<file path="config.mk">
export PLATFORM = ihp-sg13g2
export DESIGN_NAME = cla_stream_accumulator
export DESIGN_NICKNAME = d
export VERILOG_FILES = /design/src/rtl/cla_stream_accumulator_pkg.sv /design/src/rtl/cla_16bit_comb.sv /design/src/rtl/cla_stream_accumulator.sv
export SDC_FILE = /design/constraint.sdc
export NUM_CORES = 1
export LEC_CHECK = 0
export ABC_AREA = 1
export BUFFER_PORTS_ARGS = -buffer_cell sg13g2_buf_2
export CAP_MARGIN = 10
export CORE_AREA = 35 35 140 143
export DETAILED_ROUTE_END_ITERATION = 16
export DIE_AREA = 0 0 175 178
export PLACE_DENSITY = 0.77
export RECOVER_POWER = 25
export SYNTH_ARGS = -nofsm -noshare
export SYNTH_HDL_FRONTEND = slang
export SYNTH_HIERARCHICAL = 1
export SYNTH_SLANG_ARGS = --single-unit
</file>
<file path="constraint.sdc">
create_clock -name clk -period 4.3 [get_ports clk]
set_input_delay 0.86 -clock clk [delete_from_list [all_inputs] [get_ports clk]]
set_output_delay 0.86 -clock clk [all_outputs]
set_load 0.01 [all_outputs]
</file>
<file path="src/rtl/cla_stream_accumulator_pkg.sv">
// Shared constants for the CLA stream accumulator: default widths, the
// saturation ceiling of the counters and the FSM state encoding.
package cla_stream_accumulator_pkg;

    localparam int ACC_WIDTH   = 16;
    localparam int ACC_COUNT_W = 8;
    localparam int SAT_MAX     = (1 << ACC_COUNT_W) - 1;

    localparam logic [1:0] ST_IDLE = 2'd0;
    localparam logic [1:0] ST_ACC  = 2'd1;
    localparam logic [1:0] ST_DONE = 2'd2;

endpackage

</file>
<file path="src/rtl/cla_16bit_comb.sv">
// Purely combinational 16-bit carry-lookahead adder built from four 4-bit
// lookahead groups, with the group carry rippled from one group to the next.
module cla_16bit_comb (
    input  logic [15:0] in1,
    input  logic [15:0] in2,
    input  logic        c_in,
    output logic [15:0] sum,
    output logic        c_out
);

    logic [4:0] group_c;

    assign group_c[0] = c_in;

    generate
        for (genvar gi = 0; gi < 4; gi++) begin : g_group
            logic [3:0] g;
            logic [3:0] p;
            logic [3:0] c;

            assign g = in1[gi*4 +: 4] & in2[gi*4 +: 4];
            assign p = in1[gi*4 +: 4] ^ in2[gi*4 +: 4];

            // Every bit carry is expanded from the group carry-in, not rippled.
            assign c[0] = group_c[gi];
            assign c[1] = g[0] | (p[0] & group_c[gi]);
            assign c[2] = g[1] | (p[1] & g[0]) | (p[1] & p[0] & group_c[gi]);
            assign c[3] = g[2] | (p[2] & g[1]) | (p[2] & p[1] & g[0])
                        | (p[2] & p[1] & p[0] & group_c[gi]);
            assign group_c[gi+1] = g[3] | (p[3] & g[2]) | (p[3] & p[2] & g[1])
                                 | (p[3] & p[2] & p[1] & g[0])
                                 | (p[3] & p[2] & p[1] & p[0] & group_c[gi]);

            assign sum[gi*4 +: 4] = p ^ c;
        end
    endgenerate

    assign c_out = group_c[4];

endmodule

</file>
<file path="src/rtl/cla_stream_accumulator.sv">
// Sums one in_last-delimited packet of operands through a 16-bit CLA adder and
// holds the sum, a saturating carry-out count and a saturating beat count until accepted.
module cla_stream_accumulator
    import cla_stream_accumulator_pkg::*;
#(
    parameter int WIDTH   = ACC_WIDTH,
    parameter int COUNT_W = ACC_COUNT_W
) (
    input  logic               clk,
    input  logic               rst_n,
    input  logic               clear,
    input  logic               in_valid,
    output logic               in_ready,
    input  logic [WIDTH-1:0]   in_data,
    input  logic               in_last,
    output logic               out_valid,
    input  logic               out_ready,
    output logic [WIDTH-1:0]   out_sum,
    output logic [COUNT_W-1:0] out_carries,
    output logic [COUNT_W-1:0] out_beats
);

    localparam logic [COUNT_W-1:0] CNT_MAX = '1;

    logic [1:0]         state_q,   state_d;
    logic [WIDTH-1:0]   acc_q,     acc_d;
    logic [COUNT_W-1:0] carries_q, carries_d;
    logic [COUNT_W-1:0] beats_q,   beats_d;
    logic               live_q;

    logic [15:0]        add_sum;
    logic               add_cout;
    logic               beat_fire;
    logic [COUNT_W-1:0] carries_inc;
    logic [COUNT_W-1:0] beats_inc;

    cla_16bit_comb u_adder (
        .in1   (acc_q),
        .in2   (in_data),
        .c_in  (1'b0),
        .sum   (add_sum),
        .c_out (add_cout)
    );

    // live_q holds in_ready low until the first clock edge after reset release.
    assign in_ready  = live_q && (state_q != ST_DONE) && !clear;
    assign beat_fire = in_valid && in_ready;
    assign out_valid = (state_q == ST_DONE);

    assign out_sum     = out_valid ? acc_q     : '0;
    assign out_carries = out_valid ? carries_q : '0;
    assign out_beats   = out_valid ? beats_q   : '0;

    assign carries_inc = (carries_q == CNT_MAX) ? carries_q
                                                : carries_q + COUNT_W'(add_cout);
    assign beats_inc   = (beats_q == CNT_MAX) ? beats_q : beats_q + 1'b1;

    always_comb begin
        state_d   = state_q;
        acc_d     = acc_q;
        carries_d = carries_q;
        beats_d   = beats_q;

        if (clear) begin
            state_d   = ST_IDLE;
            acc_d     = '0;
            carries_d = '0;
            beats_d   = '0;
        end else begin
            case (state_q)
                ST_IDLE: begin
                    if (beat_fire) begin
                        acc_d     = in_data;
                        carries_d = '0;
                        beats_d   = COUNT_W'(1);
                        state_d   = in_last ? ST_DONE : ST_ACC;
                    end
                end
                ST_ACC: begin
                    if (beat_fire) begin
                        acc_d     = add_sum;
                        carries_d = carries_inc;
                        beats_d   = beats_inc;
                        state_d   = in_last ? ST_DONE : ST_ACC;
                    end
                end
                ST_DONE: begin
                    if (out_ready) begin
                        state_d   = ST_IDLE;
                        acc_d     = '0;
                        carries_d = '0;
                        beats_d   = '0;
                    end
                end
                default: begin
                    state_d   = ST_IDLE;
                    acc_d     = '0;
                    carries_d = '0;
                    beats_d   = '0;
                end
            endcase
        end
    end

    always_ff @(posedge clk or negedge rst_n) begin
        if (!rst_n) begin
            state_q   <= ST_IDLE;
            acc_q     <= '0;
            carries_q <= '0;
            beats_q   <= '0;
            live_q    <= 1'b0;
        end else begin
            state_q   <= state_d;
            acc_q     <= acc_d;
            carries_q <= carries_d;
            beats_q   <= beats_d;
            live_q    <= 1'b1;
        end
    end

endmodule
</file>
== Yosys cells after proc, flatten, opt, wreduce, memory -nomap -nowiden ==
Index checks and enable logic that the tools add are counted.

* Flip-flop bits (word level): 35
* Bits of input ports: 22
* Output and inout port bits: 34
* Word-level logic and storage cells: 157

* Add/sub/neg operators: 2
* Equal/unequal tests: 11
* Muxes and demuxes: 24
* Bitwise gates (word level): 105
* Reduce and logical (&&, ||, !) cells: 10

{| class="wikitable"
|+ Operator list
! kind !! number
|-
| 2-to-1 mux 8 bit || 11
|-
| 2-to-1 mux 16 bit || 5
|-
| AND 1 bit || 57
|-
| case mux 16 bit (3 select lines) || 1
|-
| case mux 8 bit (3 select lines) || 2
|-
| bitwise OR 1 bit || 36
|-
| XOR 4 bit || 8
|-
| AND 4 bit || 4
|-
| equality test 8 bit (second input constant) || 2
|-
| inequality test 3 bit (second input constant) || 4
|-
| adder 8 x 1 -> 8 bit || 1
|-
| adder 8 x 1 -> 8 bit (second input constant) || 1
|-
| 2-to-1 mux 2 bit || 4
|-
| AND reduction 4 bit || 2
|-
| case mux 2 bit (2 select lines) || 1
|-
| logical AND 1 bit || 3
|-
| inequality test 3 x 1 -> 1 bit (second input constant) || 1
|-
| inequality test 3 x 2 -> 1 bit (second input constant) || 1
|-
| AND reduction 3 bit || 1
|-
| equality test 2 x 1 -> 1 bit (second input constant) || 1
|-
| equality test 2 bit (second input constant) || 1
|-
| logical NOT 2 bit || 1
|-
| inequality test 2 bit (second input constant) || 1
|-
| AND reduction 2 bit || 1
|-
| other kinds (2) || 2
|}

== Depth between registers and ports, before layout ==
Gate-level depths: netlist (run 1).

* Word-level depth: 16
* Depth in mapped cells: 34
* Gate-level depth less buffers: 34

== Modules after synthesis ==
The synthesis (run 1) kept the hierarchy.

{| class="wikitable"
|+ Modules (own cells, without submodules)
! module !! times used !! cells an instance !! area an instance (um^2) !! seq. area each (um^2)
|-
| cla_stream_accumulator || 1 || 318 || 3902.7 || 1714.6
|-
| cla_16bit_comb || 1 || 92 || 925.3 || 0.0
|}

== Worst setup path before layout (run 1) ==
Ideal clock, no wire load.

* Path kind: input port to flip-flop
* Start: input in_data[1]
* End: register carries_q[4]
* Setup time: 126 ps
* Data arrival time: 2884 ps
* Required time: 4174 ps
* Path slack: 1290 ps
* Cell stages on the path: 33
* Buffers on the path: 0
* Path through: xor2_1 > nand2_1 > nand2_2 > nand2_2 > nand2_2 > nand2_2 > nand2_2 > nand2_2 > nand2_2 > nand2_2 > nand2_2 > nand2_2 > nand3_1 > nand3_1 > nand2_2 > nand2_2 > nand3_1 > nand3_1 > nand2_2 > nand2_2 > nand2_2 > nand2_2 > nand3_1 > nand3_1 > nand2_1 > nand2_1 > nor2_1 > inv_1 > nor3_1 > nor2_1 > nor3_1 > nand2_1 > o21ai_1

* Word-level cells in the longest chain between the ends: 15
* Elaborated cells between the ends (all ways): 18
* Those cells by class: add/sub (1); mux (4); bitwise (13)

{| class="wikitable"
|+ RTL lines
! item !! line !! RTL
|-
| from (decl) || cla_stream_accumulator.sv:14 || <nowiki>input logic [WIDTH-1:0] in_data,</nowiki>
|-
| AND 4 bit / XOR 4 bit (equally long branches) || cla_16bit_comb.sv:21, cla_16bit_comb.sv:22 ||
|-
| AND 1 bit, on equally long branches || -- ||
|-
| bitwise OR 1 bit / AND 1 bit (equally long branches) || cla_16bit_comb.sv:30, cla_16bit_comb.sv:31 ||
|-
| bitwise OR 1 bit * || cla_16bit_comb.sv:31 || <nowiki>| (p[3] & p[2] & p[1] & g[0])</nowiki>
|-
| AND 1 bit * || cla_16bit_comb.sv:32 || <nowiki>| (p[3] & p[2] & p[1] & p[0] & group_c[gi]);</nowiki>
|-
| bitwise OR 1 bit * || cla_16bit_comb.sv:32 ||
|-
| AND 1 bit * || cla_16bit_comb.sv:32 ||
|-
| bitwise OR 1 bit * || cla_16bit_comb.sv:32 ||
|-
| AND 1 bit * || cla_16bit_comb.sv:32 ||
|-
| bitwise OR 1 bit * || cla_16bit_comb.sv:32 ||
|-
| named net add_cout || cla_stream_accumulator.sv:32 || <nowiki>logic add_cout;</nowiki>
|-
| adder 8 x 1 -> 8 bit * || cla_stream_accumulator.sv:55 || <nowiki>: carries_q + COUNT_W'(add_cout);</nowiki>
|-
| 2-to-1 mux 8 bit * || cla_stream_accumulator.sv:54 || <nowiki>assign carries_inc = (carries_q == CNT_MAX) ? carries_q</nowiki>
|-
| 2-to-1 mux 8 bit * || cla_stream_accumulator.sv:80 || <nowiki>if (beat_fire) begin</nowiki>
|-
| case mux 8 bit (3 select lines) * || cla_stream_accumulator.sv:70 || <nowiki>case (state_q)</nowiki>
|-
| 2-to-1 mux 8 bit * || cla_stream_accumulator.sv:64 || <nowiki>if (clear) begin</nowiki>
|-
| to (signal assigned) || cla_stream_accumulator.sv:115 || <nowiki>carries_q <= carries_d;</nowiki>
|-
| to (decl) || cla_stream_accumulator.sv:27 || <nowiki>logic [COUNT_W-1:0] carries_q, carries_d;</nowiki>
|}

Mark *: on every way through the listed nets, which the timed path passes. The rest lies on a longest branch. The select of a mux whose other input is x is not followed.
A chain may end at the register's enable or synchronous reset.

== Worst setup path after layout (run 1) ==
* Start: input in_data[0]
* End: register carries_q[4]

* Word-level cells in the longest chain between the ends: 14

{| class="wikitable"
|+ RTL lines
! item !! line !! RTL
|-
| AND 4 bit || cla_16bit_comb.sv:21 || <nowiki>assign g = in1[gi*4 +: 4] & in2[gi*4 +: 4];</nowiki>
|-
| AND 1 bit || cla_16bit_comb.sv:31 ||
|-
| bitwise OR 1 bit || cla_16bit_comb.sv:31 ||
|-
| AND 1 bit || cla_16bit_comb.sv:32 ||
|-
| bitwise OR 1 bit || cla_16bit_comb.sv:32 ||
|-
| AND 1 bit || cla_16bit_comb.sv:32 ||
|-
| bitwise OR 1 bit || cla_16bit_comb.sv:32 ||
|-
| AND 1 bit || cla_16bit_comb.sv:32 ||
|-
| bitwise OR 1 bit || cla_16bit_comb.sv:32 ||
|-
| named net add_cout || cla_stream_accumulator.sv:32 ||
|-
| adder 8 x 1 -> 8 bit || cla_stream_accumulator.sv:55 ||
|-
| 2-to-1 mux 8 bit || cla_stream_accumulator.sv:54 ||
|-
| 2-to-1 mux 8 bit || cla_stream_accumulator.sv:80 ||
|-
| case mux 8 bit (3 select lines) || cla_stream_accumulator.sv:70 ||
|-
| 2-to-1 mux 8 bit || cla_stream_accumulator.sv:64 ||
|}

The timed path passes the listed nets, and every way through them passes these cells. The select of a mux whose other input is x is not followed.

==> flow_metrics.env, run 1 <==
export IMPL_fillers=692
export IMPL_layout_common_cells="inv_1, nor2_1, nand2_1, buf_2, a21oi_1"
export IMPL_synth_cells=410
export IMPL_syn_nets=432
export IMPL_cts_root_buf="buf_4"
export IMPL_cts_tree="built"
export IMPL_timing_rr_end="carries_q[4]"
export IMPL_drt_iter0_drc=130
export IMPL_antenna_cells=0
export IMPL_nets=512
export IMPL_hpwl_mm=8.46
export IMPL_max_stage_delay_ns=0.20
export IMPL_portBuffers=55
export IMPL_maxCapViolCount=0
export IMPL_die_h_um=178
export IMPL_path_depth=35
export IMPL_path_class="in2reg"
export IMPL_grt_pass1_wl_mm=16.0
export IMPL_yosys_area_share_simple_pct=34.0
export IMPL_clock_sinks=35
export IMPL_fin_crit_sh_pct=72.9
export IMPL_ant_nets=0
export IMPL_die_w_um=175
export IMPL_fin_worst_skew_ns=0.00682
export IMPL_ir_drop_v=0.00167
export IMPL_critPathCaptureType="register"
export IMPL_dieArea_um2=31200
export IMPL_grt_usage_pct=4.48
export IMPL_viasPerCell=5.28
export IMPL_synth_comb_area_leader="simple AND/OR/NAND/NOR gates"
export IMPL_r2r_cells=33
export IMPL_tap_cells=0
export IMPL_startpoint_type="primary input"
export IMPL_final_layout_size_suffix_gt1_share_pct=18.1
export IMPL_synth_area_um2=4830
export IMPL_grt_start_max_net_pins=9
export IMPL_synthMuxAreaShare_pct=0
export IMPL_r2r_start="acc_q[1]"
export IMPL_clkLatencyLatePin_ns=0.23
export IMPL_cts_setup_buffers=0
export IMPL_grt_pass1_vias=2567
export IMPL_max_slew_margin_pct=89.3
export IMPL_routed_via_count=2605
export IMPL_synth_compound_area_share_pct=12.8
export IMPL_cts_resized=0
export IMPL_initial_core_util_pct=45.2
export IMPL_ys_seq_elements=35
export IMPL_startpoint="in_data[0]"
export IMPL_overflow=0
export IMPL_crit_family="simple AND/OR/NAND/NOR gates"
export IMPL_antenna_found_initial=0
export IMPL_gp_congestion=0.500
export IMPL_worstSetupEndpoint="carries_q[4]"
export IMPL_drv_fanout=0
export IMPL_fp_row_count=27
export IMPL_wl_per_cell_um=20.8
export IMPL_hold_buffers=0
export IMPL_synth_distinct_cells=26
export IMPL_worstMarginPinSlew_ns=0.268
export IMPL_first_pass_iters=4
export IMPL_arrival_ns=3.24
export IMPL_cp_max_fo=7
export IMPL_boundaryPins=56
export IMPL_fin_crit_ns=3.14
export IMPL_tns_ns=0
export IMPL_syn_avg_cell_area_um2=11.8
export IMPL_crit_required_ns=4.40
export IMPL_rsz0062_at_grt="no"
export IMPL_numCtsBuffers=9
export IMPL_synth_main_ff_cell="dfrbpq_1"
export IMPL_clockBufferDepth=2
export IMPL_max_freq_mhz=319
export IMPL_clk_pin_slew_ns=0.04
export IMPL_hold_viol=0
export IMPL_area_delta_synth_final_pct=15.3
export IMPL_drc=0
export IMPL_slew_viol_final=0
export IMPL_htreeDepth=3
export IMPL_hp_class="reg2reg"
export IMPL_cp_slowest_cell="nor2_1"
export IMPL_holdWs_ns=0.320
export IMPL_core_area_um2=10700
export IMPL_wl_mm=10.3
export IMPL_post_route_util_pct=52.1
export IMPL_powerDensity_nw_per_um2=163
export IMPL_p_leak_nw=334
export IMPL_crit_top_cell="nand2_2"
export IMPL_yosysWarnings=4
export IMPL_path_buf_inv=2
export IMPL_finalSetupViolCount=0
export IMPL_synth_xor_area_share_pct=7.52
export IMPL_r2r_slack_ns=1.65
export IMPL_outcome="complete, no violations"
export IMPL_synth_seq_area_share_pct=35.5
-- power breakdown --
part / switching (W) / internal (W)
Clock: 0.0000877 / 0.0000803
Combinational: 0.000140 / 0.0000923
Sequential: 0.0000201 / 0.000485
Total: 0.000248 / 0.000658
-- Yosys cell counts (2+ instances only) --
cell type / count / area, µm²
inv_1: 63 / 343
buf_1: 11 / 79.8
nand2_1: 67 / 486
a21oi_1: 40 / 363
nand3_1: 20 / 181
o21ai_1: 27 / 245
xnor2_1: 5 / 72.6
nor2_1: 68 / 494
xor2_1: 20 / 290
nor2b_1: 5 / 45.4
inv_4: 2 / 21.8
nand2b_1: 3 / 27.2
nand2_2: 21 / 229
nor3_1: 11 / 99.8
dfrbpq_1: 35 / 1710
nor2_2: 2 / 21.8
-- sequential cells by signal (all words and copies together), names as in the netlist --
register and cells:
acc_q 16, beats_q 8, carries_q 8, live_q 1, state_q 2
-- through the flow --
step | power, W | setup WS (ns) | area, µm² | cells
after CTS | 0.000913 | 1.17 | 5570 | 493
after floorplan | 0.000685 | 1.29 | 4830 | 410
after detailed placement | 0.000744 | 0.923 | 5410 | 479
final | 0.000906 | 1.16 | 5560 | 493
after global routing | 0.000959 | 0.903 | 5560 | 493
after global placement | 0.000736 | 1.05 | 5410 | 479
-- worst reg2reg max path: cells and delay by family, from the launching register on --
kind                   cells  stage delay [ns]
AND/OR/NAND/NOR           30             2.06
XOR/XNOR                   1             0.15
flip-flops                 1             0.21
buffers and inverters      1             0.09
AO/OA/AOI/OAI              1             0.04
-- logic make-up (layout without fill, tap and decap cells) --
kind of cell | after synthesis | after routing
flip-flops | 35 | 35
other | 2 | 2
buffers and inverters | 78 | 161
AND/OR/NAND/NOR | 202 | 202
XOR/XNOR | 25 | 25
AO/OA/AOI/OAI | 68 | 68
-- metal layers --
metal	part of all wire [%]	wire [µm]	track usage, %	vias to the layer above
Metal5	0	0	0	-
Metal2	53	5440	10.9	1112
Metal1	-	-	-	1456
Metal4	1.4	142	0	0
Metal3	46	4700	7.39	37
-- cell type report --
class | instances | area [µm²] | share of cell area, %
Inverter | 65 | 365 | 6.55
Multi-Input combinational cell | 295 | 2620 | 47.1
Clock buffer | 9 | 131 | 2.35
Sequential cell | 35 | 1710 | 30.8
Timing Repair Buffer | 82 | 691 | 12.4
Clock inverter | 5 | 27.2 | 0.489
Tie cell | 2 | 14.5 | 0.261
-- worst min path at each step --
| stage | cells after the start | from | to | slack, ns |
|---|---|---|---|---|
| 2_1_floorplan | 2 | carries_q[7] | carries_q[7] | 0.28 |
| 5_1_grt | 2 | acc_q[11] | acc_q[11] | 0.33 |
| 3_3_place_gp | 2 | acc_q[11] | acc_q[11] | 0.30 |
| 3_5_place_dp | 2 | acc_q[11] | acc_q[11] | 0.31 |
| 4_1_cts | 2 | acc_q[11] | acc_q[11] | 0.32 |
| 6_report | 2 | acc_q[11] | acc_q[11] | 0.32 |
Power figures use the tool's default switching activity.
==> inputs of run 2 (changes only) <==
--- a/config.mk
+++ b/config.mk
@@ -5,13 +5,13 @@
 export SDC_FILE = /design/constraint.sdc
 export NUM_CORES = 1
 export LEC_CHECK = 0
-export ABC_AREA = 1
+export ABC_AREA = 0
 export BUFFER_PORTS_ARGS = -buffer_cell sg13g2_buf_2
 export CAP_MARGIN = 10
-export CORE_AREA = 35 35 140 143
+export CORE_AREA = 35 35 144 147
 export DETAILED_ROUTE_END_ITERATION = 16
-export DIE_AREA = 0 0 175 178
-export PLACE_DENSITY = 0.77
+export DIE_AREA = 0 0 179 182
+export PLACE_DENSITY = 0.79
 export RECOVER_POWER = 25
 export SYNTH_ARGS = -nofsm -noshare
 export SYNTH_HDL_FRONTEND = slang
==> constraint.sdc (replaced) <==
create_clock -name clk -period 2.8 [get_ports clk]
set_input_delay 0.56 -clock clk [delete_from_list [all_inputs] [get_ports clk]]
set_output_delay 0.56 -clock clk [all_outputs]
set_load 0.01 [all_outputs]
==> flow_metrics.env, run 2 <==
export IMPL_outcome="complete, no violations"
export IMPL_area_delta_synth_final_pct=11.8
export IMPL_boundaryPins=56
export IMPL_htreeDepth=3
export IMPL_synth_xor_area_share_pct=9.44
export IMPL_timing_rr_end="carries_q[4]"
export IMPL_cts_resized=0
export IMPL_power_total_w=0.00108
export IMPL_synth_area_leaders="dfrbpq_1, and2_1, xnor2_1"
export IMPL_hold_buffers=0
export IMPL_r2r_cells=12
export IMPL_fillers=691
export IMPL_first_pass_iters=5
export IMPL_crit_chain="buf_2, a21o_1, a21oi_1, and2_1, a22oi_1, nand4_1, nand4_1, nor4_1, nor4_1, and2_1, and4_1, nand3_1, a21oi_1"
export IMPL_largest_reg_flops=16
export IMPL_fin_crit_ns=2.32
export IMPL_regMostFlops="acc_q"
export IMPL_fin_worst_skew_ns=0.00743
export IMPL_reg_top3="acc_q x16, beats_q x8, carries_q x8"
export IMPL_syn_avg_cell_area_um2=13.9
export IMPL_hp_class="reg2reg"
export IMPL_whs_path_depth=2
export IMPL_layout_setup_ws_ns=0.482
export IMPL_routed_via_count=2725
export IMPL_drt_iter0_drc=151
export IMPL_synth_top_cell_by_area="dfrbpq_1"
export IMPL_tap_cells=0
export IMPL_synth_common_cells="and2_1, dfrbpq_1, a21oi_1, o21ai_1, nand2_1"
export IMPL_synth_seq_area_share_pct=32.8
export IMPL_grt_pass1_wl_mm=17.7
export IMPL_synth_main_ff_cell="dfrbpq_1"
export IMPL_clk_pin_slew_ns=0.04
export IMPL_synth_cells=375
export IMPL_crit_required_ns=2.89
export IMPL_critPathCaptureType="register"
export IMPL_viasPerCell=5.99
export IMPL_drc=0
export IMPL_tns_ns=0
export IMPL_post_place_ws_ns=0.314
export IMPL_grt_usage_pct=4.70
export IMPL_fp_row_count=28
export IMPL_drv_fanout=0
export IMPL_slew_viol_final=0
export IMPL_gp_congestion=0.512
export IMPL_ant_nets=0
export IMPL_synth_comb_area_leader="simple AND/OR/NAND/NOR gates"
export IMPL_core_area_um2=11500
export IMPL_ys_seq_elements=35
export IMPL_final_layout_size_suffix_gt1_share_pct=15.2
export IMPL_path_class="in2reg"
export IMPL_synth_distinct_cells=38
export IMPL_combinationalPowerShare_pct=12.8
export IMPL_holdPathEnd="carries_q[4]"
export IMPL_overflow=0
export IMPL_antenna_found_initial=0
export IMPL_antenna_cells=0
export IMPL_max_stage_delay_ns=0.23
export IMPL_hold_path_startpoint="carries_q[4]"
export IMPL_synth_most_common_cell="and2_1"
export IMPL_clkLatencyLatePin_ns=0.22
export IMPL_portBuffers=55
export IMPL_path_buf_inv=1
export IMPL_max_slew_margin_pct=85.4
export IMPL_p_clk_share_pct=22.6
export IMPL_clock_sinks=35
export IMPL_synth_compound_area_share_pct=14.3
export IMPL_nets=474
export IMPL_layout_common_cells="buf_2, and2_1, dfrbpq_1, a21oi_1, o21ai_1"
export IMPL_worstMarginPinSlew_ns=0.366
export IMPL_max_freq_mhz=431
export IMPL_swShare_pct=19.3
export IMPL_synth_area_um2=5230
export IMPL_rsz0062_at_grt="no"
export IMPL_cts_tree="built"
export IMPL_dieArea_um2=32600
export IMPL_hold_viol=0
export IMPL_numCtsBuffers=9
export IMPL_grt_start_max_net_pins=9
export IMPL_yosysWarnings=4
export IMPL_r2r_start="acc_q[5]"
export IMPL_die_h_um=182
export IMPL_ir_drop_v=0.00282
export IMPL_synthMuxAreaShare_pct=5.90
export IMPL_wl_mm=11.4
export IMPL_post_route_util_pct=50.7
export IMPL_p_leak_nw=379
export IMPL_initial_core_util_pct=45.3
export IMPL_yosys_area_share_simple_pct=31.5
export IMPL_synth_top_area_share_pct=32.8
export IMPL_internal_power_w=0.000871
export IMPL_startpoint_type="primary input"
export IMPL_hpwl_mm=9.15
export IMPL_r2r_slack_ns=0.61
export IMPL_powerDensity_nw_per_um2=185
export IMPL_maxCapViolCount=0
export IMPL_grt_pass1_vias=2702
export IMPL_final_common_cell="buf_2"
export IMPL_finalSetupViolCount=0
export IMPL_crit_family="simple AND/OR/NAND/NOR gates"
export IMPL_cp_slowest_cell="and4_1"
export IMPL_fin_crit_sh_pct=82.8
export IMPL_cp_max_fo=7
export IMPL_cts_setup_buffers=0
export IMPL_p_seq_share_pct=64.6
export IMPL_arrival_ns=2.41
export IMPL_clockBufferDepth=2
export IMPL_die_w_um=179
export IMPL_cts_root_buf="buf_4"
export IMPL_switchingPower_w=0.000208
export IMPL_wl_per_cell_um=25.0
[run 2: per-stage QoR]
stage / std cells / area (µm²) / hold WS [ns]
floorplan: 378 / 5250 / 0.272
CTS: 455 / 5850 / 0.321
global route: 455 / 5850 / 0.345
global placement: 441 / 5690 / 0.297
finish: 455 / 5850 / 0.320
detailed placement: 441 / 5690 / 0.308
[run 2: logic make-up after synthesis]
family | count (synthesis)
flip-flops | 35
buffers and inverters | 28
AO/OA/AOI/OAI | 78
multiplexers | 17
other | 2
AND/OR/NAND/NOR | 181
XOR/XNOR | 34
[run 2: power by group through the flow]
stage                     clock network (W)  logic (W)  registers (W)
after CTS                          0.000251   0.000138       0.000697
after global placement                    0   0.000132       0.000705
after floorplan                           0  0.0000975       0.000704
after detailed placement                  0   0.000137       0.000705
final                              0.000244   0.000139       0.000697
after global routing               0.000273   0.000153       0.000698
[run 2: metal layers]
layer	track usage, %	vias up	routed length (µm)	share of wire [%]
Metal4	0.120	2	293	2.6
Metal1	-	1471	-	-
Metal5	0	-	3	0.026
Metal2	12.6	1206	6520	57
Metal3	6.65	46	4550	40
[run 2: worst max-delay path by stage]
stage / startpoint / endpoint / cells past startpoint / slack (ns)
2_1_floorplan: in_data[11] / carries_q[3] / 12 / 0.66
3_5_place_dp: in_data[5] / carries_q[4] / 13 / 0.31
6_report: in_data[5] / carries_q[4] / 13 / 0.48
5_1_grt: in_data[5] / carries_q[4] / 13 / 0.37
3_3_place_gp: in_data[11] / carries_q[3] / 13 / 0.46
4_1_cts: in_data[5] / carries_q[4] / 13 / 0.55
[run 2: final cells by class]
| type | instances | area [µm²] | share of cell area (%) |
|---|---|---|---|
| inverter | 11 | 61.7 | 1.06 |
| clock inverter | 5 | 27.2 | 0.466 |
| sequential | 35 | 1710 | 29.3 |
| multi-input combinational | 310 | 3200 | 54.7 |
| clock buffer | 9 | 131 | 2.23 |
| timing repair buffer | 80 | 679 | 11.6 |
| tie | 5 | 36.3 | 0.621 |
[run 2: tightest hold or removal path, stage by stage (launching register included)]
cell,delay (ns)
dfrbpq_1,0.19
inv_1,0.04
a21oi_1,0.06
==> inputs of run 3 (changes only) <==
--- a/config.mk
+++ b/config.mk
@@ -11,7 +11,7 @@
 export CORE_AREA = 35 35 144 147
 export DETAILED_ROUTE_END_ITERATION = 16
 export DIE_AREA = 0 0 179 182
-export PLACE_DENSITY = 0.79
+export PLACE_DENSITY = 0.76
 export RECOVER_POWER = 25
 export SYNTH_ARGS = -nofsm -noshare
 export SYNTH_HDL_FRONTEND = slang
==> constraint.sdc (replaced) <==
create_clock -name clk -period 2.35 [get_ports clk]
set_input_delay 0.47 -clock clk [delete_from_list [all_inputs] [get_ports clk]]
set_output_delay 0.47 -clock clk [all_outputs]
set_load 0.01 [all_outputs]
==> flow_metrics.env, run 3 (synthesis gave the netlist of run 2 again) <==
export IMPL_clk_pin_slew_ns=0.04
export IMPL_outcome="complete, no violations"
export IMPL_p_leak_nw=376
export IMPL_grt_pass1_vias=2725
export IMPL_gp_congestion=0.508
export IMPL_maxCapViolCount=0
export IMPL_fillers=696
export IMPL_ant_nets=0
export IMPL_overflow=0
export IMPL_boundaryPins=56
export IMPL_core_area_um2=11500
export IMPL_layout_setup_ws_ns=0.246
export IMPL_path_class="in2reg"
export IMPL_initial_core_util_pct=45.3
export IMPL_arrival_ns=2.21
export IMPL_htreeDepth=3
export IMPL_hold_viol=0
export IMPL_largest_reg_flops=16
export IMPL_drv_fanout=0
export IMPL_critPathCaptureType="register"
export IMPL_powerDensity_nw_per_um2=219
export IMPL_wl_mm=11.5
export IMPL_area_delta_synth_final_pct=12.5
export IMPL_grt_usage_pct=4.78
export IMPL_cts_tree="built"
export IMPL_ir_drop_v=0.00206
export IMPL_die_w_um=179
export IMPL_final_layout_size_suffix_gt1_share_pct=15.3
export IMPL_dieArea_um2=32600
export IMPL_grt_pass1_wl_mm=18.0
export IMPL_tap_cells=0
export IMPL_nets=477
export IMPL_slew_viol_final=0
export IMPL_max_stage_delay_ns=0.23
export IMPL_wl_per_cell_um=25.0
export IMPL_finalSetupViolCount=0
export IMPL_max_slew_margin_pct=86.9
export IMPL_cts_resized=0
export IMPL_grt_start_max_net_pins=9
export IMPL_crit_family="simple AND/OR/NAND/NOR gates"
export IMPL_regMostFlops="acc_q"
export IMPL_first_pass_iters=4
export IMPL_cts_root_buf="buf_4"
export IMPL_worstMarginPinSlew_ns=0.329
export IMPL_cp_slowest_cell="nor4_1"
export IMPL_crit_chain="buf_2, a22oi_1, nand3b_1, a21o_1, a21o_1, nand4_1, nand4_1, nor4_1, nor4_2, and2_1, and4_1, a21o_1, a21oi_1"
export IMPL_hp_class="reg2reg"
export IMPL_antenna_cells=0
export IMPL_cp_max_fo=7
export IMPL_p_seq_share_pct=64.6
export IMPL_routed_via_count=2793
export IMPL_post_place_ws_ns=0.0383
export IMPL_multi_input_area_um2=3210
export IMPL_swShare_pct=19.2
export IMPL_layout_common_cells="buf_2, and2_1, dfrbpq_1, a21oi_1, o21ai_1"
export IMPL_fin_crit_sh_pct=89.5
export IMPL_switchingPower_w=0.000247
export IMPL_internal_power_w=0.00104
export IMPL_die_h_um=182
export IMPL_holdWs_ns=0.311
export IMPL_drc=0
export IMPL_cts_setup_buffers=0
export IMPL_drt_iter0_drc=135
export IMPL_antenna_found_initial=0
export IMPL_max_freq_mhz=475
export IMPL_crit_top_cell="a21o_1"
export IMPL_post_route_util_pct=51.0
export IMPL_rsz0062_at_grt="no"
export IMPL_tns_ns=0
export IMPL_clock_sinks=35
export IMPL_viasPerCell=6.10
export IMPL_p_clk_share_pct=22.4
export IMPL_numCtsBuffers=9
export IMPL_fin_worst_skew_ns=0.00468
export IMPL_final_common_cell="buf_2"
export IMPL_reg_top3="acc_q x16, beats_q x8, carries_q x8"
export IMPL_hpwl_mm=9.44
export IMPL_hold_buffers=0
export IMPL_clockBufferDepth=2
export IMPL_fin_crit_ns=2.10
export IMPL_final_seq_area_um2=1710
export IMPL_startpoint_type="primary input"
export IMPL_combinationalPowerShare_pct=12.9
export IMPL_fp_row_count=28
export IMPL_crit_required_ns=2.46
export IMPL_portBuffers=55
export IMPL_clkLatencyLatePin_ns=0.23
export IMPL_path_buf_inv=1
[run 3: changes by cell type in the layout (fill, tap and decap cells not counted)]
cell | before | now
nor4_1 | 3 | 2
nor4_2 | 0 | 1
buf_1 | 26 | 29
[run 3: power groups by stage]
stage	Combinational, W	Clock, W	Sequential [W]
2_1_floorplan	0.000116	0	0.000838
3_3_place_gp	0.000159	0	0.000840
3_5_place_dp	0.000165	0	0.000841
4_1_cts	0.000166	0.000297	0.000831
5_1_grt	0.000184	0.000321	0.000832
6_report	0.000167	0.000289	0.000831
[run 3: worst paths after layout]
check                               endpoint         start  depth (start not counted)  slack, ns
worst max-delay path            carries_q[3]    in_data[3]                         13       0.25
min in group asynchronous       carries_q[3]         rst_n                          1       0.54
max in group asynchronous         beats_q[2]         rst_n                          3       1.28
worst min register to register  carries_q[7]  carries_q[7]                          2       0.31
worst max register to register  carries_q[3]      acc_q[3]                         12       0.30
worst min-delay path            carries_q[7]  carries_q[7]                          2       0.31
[run 3: metrics by stage]
| stage | std cells | total power, W | instance area (µm²) |
|---|---|---|---|
| 6_report | 458 | 0.00129 | 5880 |
| 5_1_grt | 458 | 0.00134 | 5880 |
| 4_1_cts | 458 | 0.00129 | 5870 |
| 3_5_place_dp | 444 | 0.00101 | 5710 |
| 3_3_place_gp | 444 | 0.000999 | 5710 |
| 2_1_floorplan | 378 | 0.000955 | 5250 |
[run 3: final cells by class]
type / count / share of cell area (%)
clock inverters: 5 / 0.463
repair buffers: 83 / 11.9
tie cells: 5 / 0.617
flip-flops and latches: 35 / 29.2
inverters: 11 / 1.05
multi-input cells: 310 / 54.6
clock buffers: 9 / 2.22
[run 3: metal layers]
layer	GRT usage [%]	share of wire [%]	vias to the layer above	wire length [µm]
Metal4	0	3.1	0	356
Metal1	-	-	1469	-
Metal5	0	0	-	0
Metal3	7.10	42	78	4830
Metal2	12.5	55	1246	6280
[run 3: worst min-delay path: stages, from the launching register on]
cell	delay, ns
dfrbpq_1	0.19
nand2_1	0.05
o21ai_1	0.04
